## config.mk

```make
export PLATFORM = ihp-sg13g2
export DESIGN_NAME = down_timer
export DESIGN_NICKNAME = d
export VERILOG_FILES = /design/src/rtl/down_timer.sv
export SDC_FILE = /design/constraint.sdc
export NUM_CORES = 1
export LEC_CHECK = 0
export BUFFER_PORTS_ARGS = -buffer_cell sg13g2_buf_2
export CORE_UTILIZATION = 35
export CTS_CLUSTER_SIZE = 4
export DETAILED_ROUTE_END_ITERATION = 7
export MAX_ROUTING_LAYER = Metal4
export PLACE_DENSITY = 0.51
export SLEW_MARGIN = 40
export SYNTH_ARGS = -nofsm -noshare
export SYNTH_HDL_FRONTEND = slang
export SYNTH_SLANG_ARGS = --single-unit
```

## constraint.sdc

```tcl
create_clock -name clk -period 1.44 [get_ports clk]
set_input_delay 0.288 -clock clk [delete_from_list [all_inputs] [get_ports clk]]
set_output_delay 0.288 -clock clk [all_outputs]
set_load 0.03 [all_outputs]
```

## src/rtl/down_timer.sv

```systemverilog
// Loadable down-counter with valid/ready load, pause, stop and optional auto-reload.
// Optional feature: define DOWN_TIMER_EXPIRE_CNT_EN to add a saturating expiry counter output.
module down_timer #(
   parameter int WIDTH = 8
) (
   input  logic             clk,
   input  logic             rst,
   input  logic             load_valid,
   output logic             load_ready,
   input  logic [WIDTH-1:0] load_value,
   input  logic             auto_reload,
   input  logic             pause,
   input  logic             stop,
   output logic [WIDTH-1:0] count,
   output logic             busy,
`ifdef DOWN_TIMER_EXPIRE_CNT_EN
   output logic [7:0]       expire_cnt,
`endif
   output logic             done
);

   typedef enum logic {IDLE = 1'b0, RUN = 1'b1} state_t;

   state_t           state_q;
   logic [WIDTH-1:0] count_q;
   logic [WIDTH-1:0] reloadVal_q;
   logic             autoFlag_q;
   logic             done_q;
`ifdef DOWN_TIMER_EXPIRE_CNT_EN
   logic [7:0]       expireCnt_q;
`endif

   assign load_ready = (state_q == IDLE) && !stop && !rst;
   assign count      = count_q;
   assign busy       = (state_q == RUN);
   assign done       = done_q;
`ifdef DOWN_TIMER_EXPIRE_CNT_EN
   assign expire_cnt = expireCnt_q;
`endif

   // Priority per edge: rst, then stop, then load accept, then decrement.
   always_ff @(posedge clk) begin
      if (rst) begin
         state_q     <= IDLE;
         count_q     <= '0;
         reloadVal_q <= '0;
         autoFlag_q  <= 1'b0;
         done_q      <= 1'b0;
`ifdef DOWN_TIMER_EXPIRE_CNT_EN
         expireCnt_q <= '0;
`endif
      end else begin
         done_q <= 1'b0;
         if (stop) begin
            state_q <= IDLE;
            count_q <= '0;
         end else if (state_q == IDLE) begin
            if (load_valid) begin
               if (load_value != '0) begin
                  state_q     <= RUN;
                  count_q     <= load_value;
                  reloadVal_q <= load_value;
                  autoFlag_q  <= auto_reload;
               end else begin
                  // Zero-length timer expires on the accepting edge.
                  count_q <= '0;
                  done_q  <= 1'b1;
`ifdef DOWN_TIMER_EXPIRE_CNT_EN
                  if (expireCnt_q != 8'hFF) expireCnt_q <= expireCnt_q + 8'd1;
`endif
               end
            end
         end else if (!pause) begin
            if (count_q > WIDTH'(1)) begin
               count_q <= count_q - WIDTH'(1);
            end else begin
               done_q <= 1'b1;
`ifdef DOWN_TIMER_EXPIRE_CNT_EN
               if (expireCnt_q != 8'hFF) expireCnt_q <= expireCnt_q + 8'd1;
`endif
               if (autoFlag_q) begin
                  count_q <= reloadVal_q;
               end else begin
                  count_q <= '0;
                  state_q <= IDLE;
               end
            end
         end
      end
   end

endmodule

```

# Word level (Yosys, flattened, before mapping)
# Index checks and enable logic that the tools add are counted.
[totals]
regBits = 19
output_inout_bits = 11
[op_classes]
add_sub_neg = 1
bitwise = 2
reduce_logical = 9
n_eq_ne = 1
magnitude_cmp = 1
mux = 17
[ops]
columns = ["cell", "n"]
rows = [
  ["$mux W8", 6],
  ["$mux W1", 11],
  ["$gt A8 B1 Y1 const B", 1],
  ["$reduce_bool A8 Y1", 1],
  ["$sub A8 B1 Y8 const B", 1],
  ["$reduce_and A4 Y1", 1],
  ["$logic_and A1 B1 Y1", 2],
  ["$logic_not A1 Y1", 2],
  ["$ne A2 B2 Y1 const B", 1],
  ["$not A1 Y1", 2],
  ["$reduce_and A2 Y1", 1],
  ["$reduce_bool A2 Y1", 1],
  ["$reduce_or A2 Y1", 1],
]

# Longest topological paths before layout
[depth]
word_depth = 4
ltp_mapped = 6
mapped_depth_nobuf = 4

# Worst setup path after synthesis
# No wires, ideal clock.
[synth_path]
path_kind = "reg2reg"
from = "reg count_q[1], in the netlist count[1]"
to = "reg count_q[1], in the netlist count[1]"
required_time_ns = 1.302
path_buffers = 0
setup_ns = 0.138
arrival_time_ns = 0.952
slack_ns = 0.350
stages_incl_launch_ff = 5
cell_sequence = "dfrbpq_1 > nor4_2 > and2_1 > mux2_1 > a221oi_1"
[synth_via]
elab_chain_len = 4
[synth_lines]
columns = ["element", "line_no", "text"]
rows = [
  ["start: declaration", "25", "logic [WIDTH-1:0] count_q;"],
  ["start signal: assignment", "61", "count_q <= load_value;"],
  ["start signal: assignment", "75", "count_q <= count_q - WIDTH'(1);"],
  ["start signal: assignment", "82", "count_q <= reloadVal_q;"],
  ["$sub A8 B1 Y8 or $gt A8 B1 Y1 (tied branches)", "75, 74", ""],
  ["$mux W8 (*)", "74", "if (count_q > WIDTH'(1)) begin"],
  ["$mux W8 (*)", "73", "end else if (!pause) begin"],
  ["$mux W8 (*)", "57", "end else if (state_q == IDLE) begin"],
]
# Every way passes the cells marked *; elsewhere a longest branch is shown, timed or not. The select of a mux whose other input is x is not followed.
# A chain may end at the register's enable or synchronous reset.

# Worst setup path after layout
[layout_path]
from = "reg count_q[1], in the netlist count[1]"
to = "reg count_q[4], in the netlist count[4]"
# The elaborated chain is that of the path after synthesis.

==> flow_summary.yaml <==
grt:
  initial_antenna_violation_count: 0
  grt_pass1_vias: 1177
  globalRoute.totalOverflow: 0
  grt_first_pass_wirelength_mm: 6.962
  grt_start_max_net_pins: 9
  track_usage: 0.07210
timing:
  finalWorstPathRequiredPeriod_ps: 1227
  report.final.setup_viol: 0
  worstMarginPinSlew_ps: 325.1
  tns_ps: 0
  final-hold-violation-count: 0
  worst_clock_skew_ps: 5.274
  slew_headroom: 0.8703
  period_share: 0.8520
  finalWorstSetupSlack_ps: 213.1
  peak_freq_mhz: 815.1
  total_count_of_max_transition_violations_in_the_final_report: 0
  unrepaired_setup_endpoints_after_global_routing: "false"
  fanout_violations: 0
place:
  place_ws_ps: 188.8
  finalWeightedCongestion: 0.5861
  hpwlAfterDp_mm: 3.493
  numPortBuffers: 24
  place.detailed.instances: 181
setup_path:
  worstSetupStartpointType: "flip-flop"
  cp-end-kind: "flip-flop"
  worst-endpoint-arrival_ps: 1270
  largest_fanout_on_the_critical_path: 8
  worstPathRequired_ps: 1480
  timing.setup.critical_path_class: "reg2reg"
routing:
  detailedRoute.firstIterationViolations: 35
  post_drt_wl_per_cell_um: 23.38
  drt_first_pass_iters: 4
  total_wire_length_after_detailed_routing_mm: 4.372
  route.detailed.vias_per_inst: 5.984
  drt_drc_violations_left: 0
  postRouteAntennaNets: 0
  route.vias.total: 1119
die:
  die-area_um2: 12330
  pin_count: 25
  fp.dieW_um: 111.1
  core_um2: 5412
  tap_cells: 0
  num_rows: 19
  floorplan.initialDensity: 0.3741
  chipHeight_um: 111.1
synthesis:
  postSynthAreaPerCell_um2: 15.00
  ys.flop_type: "sg13g2_dfrbpq_1"
  synth-seq-area-share: 0.4597
  synthesis.instances: 135
  post_synth_instance_area_um2: 2025
  synth.distinct_cells: 27
  synth_warnings: 1
  ys_seq_elements: 19
clock_network:
  cts_made_buffers: 5
  clock_tree.root_cell: "sg13g2_buf_4"
  cts_max_path_buffers: 2
  clk_pin_slew_ps: 40
  insertion_delay_ps: 190
  cts-htree-levels: 2
  ctsHoldBuffers: 0
  postCtsSetupBuffers: 0
  clock_tree_from_tritoncts: "built"
  cts_num_sinks: 19
  cts_resized: 0
final_layout:
  layout.nets: 202
  ff_latch_area_um2: 930.8
  n_antenna_cell: 0
  proportion_of_layout_cells_with_a_drive_suffix_above_1: 0.1765
  final_cell_count_no_fill: 187
  fillerInstances: 354
  multiInputGateArea_um2: 1029
  flow.area_growth_from_synthesis_pct: 22.40
run_status:
  outcome: "completed"
run:
  max_cap_violation_count: 0
hold_path:
  hold_class: "in2reg"
power_and_ir_drop:
  max-vdd-ir-drop_mv: 3.618
  power_leakage_uw: 0.1894
  power_per_cell_area_nw_per_um2: 465.8
==> flip-flops by register name, indices dropped and copies added, names as in the netlist <==
signal / count
busy: 1
reloadVal_q: 8
done: 1
autoFlag_q: 1
count: 8
==> Yosys cell counts (all sizes together) (3+ instances only) <==
cell | number | share of area
nand2b | 9 | 0.040
nand3 | 5 | 0.022
a221oi | 4 | 0.029
nor2b | 3 | 0.015
o21ai | 18 | 0.081
a22oi | 6 | 0.032
a21oi | 19 | 0.085
buf | 4 | 0.015
inv | 5 | 0.013
nor4 | 4 | 0.032
dfrbpq | 19 | 0.46
nor2 | 6 | 0.023
and2 | 4 | 0.018
nand2 | 17 | 0.061
==> area by class of cell <==
| type | count | area share |
|---|---|---|
| Multi-Input combinational cell | 106 | 0.4151 |
| Sequential cell | 19 | 0.3755 |
| Timing Repair Buffer | 32 | 0.1113 |
| Tie cell | 19 | 0.05564 |
| Clock buffer | 5 | 0.02928 |
| Inverter | 5 | 0.01098 |
| Clock inverter | 1 | 0.002196 |
==> power by group <==
group | switching (uW) | internal (uW) | total [uW]
clock network | 121 | 130 | 251
logic | 87.8 | 58.7 | 147
registers | 15.9 | 741 | 757
total | 225 | 929 | 1150
==> logic make-up (layout without fill, tap and decap cells) <==
kind of cell	after synthesis	count (layout)	share of synthesized area
AOI/OAI and AO/OA	48	48	0.2329
xor gates and xnor gates	2	2	0.01434
buffers and inverters	9	43	0.02868
DFF	19	19	0.4597
muxes	2	2	0.01792
other	1	19	0.003585
and+or+nand+nor	54	54	0.2429
==> placed cells by master (no fill, tap or decap), types with 4 or more instances in the layout <==
master,synthesis,final
sg13g2_o21ai_1,18,18
sg13g2_nand3_1,5,5
sg13g2_nand2_1,17,17
sg13g2_buf_4,0,5
sg13g2_a22oi_1,6,6
sg13g2_nand2b_1,9,9
sg13g2_inv_1,5,6
sg13g2_a221oi_1,4,4
sg13g2_a21oi_1,19,19
sg13g2_tiehi,1,19
sg13g2_buf_1,3,8
sg13g2_dfrbpq_1,19,19
sg13g2_nor2_1,5,5
sg13g2_and2_1,4,4
sg13g2_buf_2,1,24
==> layer usage <==
metal / global-route usage / routed length [um]
Metal2: 0.1207 / 2207
Metal5: - / 0
Metal3: 0.08971 / 2081
Metal4: 0 / 83
==> worst max-delay path: stages (launching register included) <==
cell             delay, ps
sg13g2_dfrbpq_1        270
sg13g2_nor4_2          280
sg13g2_and4_1          270
sg13g2_a22oi_1         100
sg13g2_a221oi_1        150
==> through the flow <==
stage / total power [uW] / cell area [um^2] / hold WS [ps] / utilization
2_1_floorplan: 857.1 / 2156 / 284.1 / -
3_3_place_gp: 910.2 / 2400 / 299.2 / 0.4435
3_5_place_dp: 909.8 / 2400 / 304.0 / 0.4435
4_1_cts: 1164 / 2478 / 265.5 / 0.4579
5_1_grt: 1206 / 2478 / 258.0 / 0.4579
6_report: 1155 / 2478 / 264.5 / 0.4579
==> worst paths after layout <==
kind | startpoint | end | slack (ps) | cells after the start
max | count[1] | count[4] | 210 | 4
min | rst | reloadVal_q[6] | 260 | 2
max reg2reg | count[1] | count[4] | 210 | 4
min reg2reg | reloadVal_q[1] | reloadVal_q[1] | 310 | 2
Power figures use the tool's default switching activity.
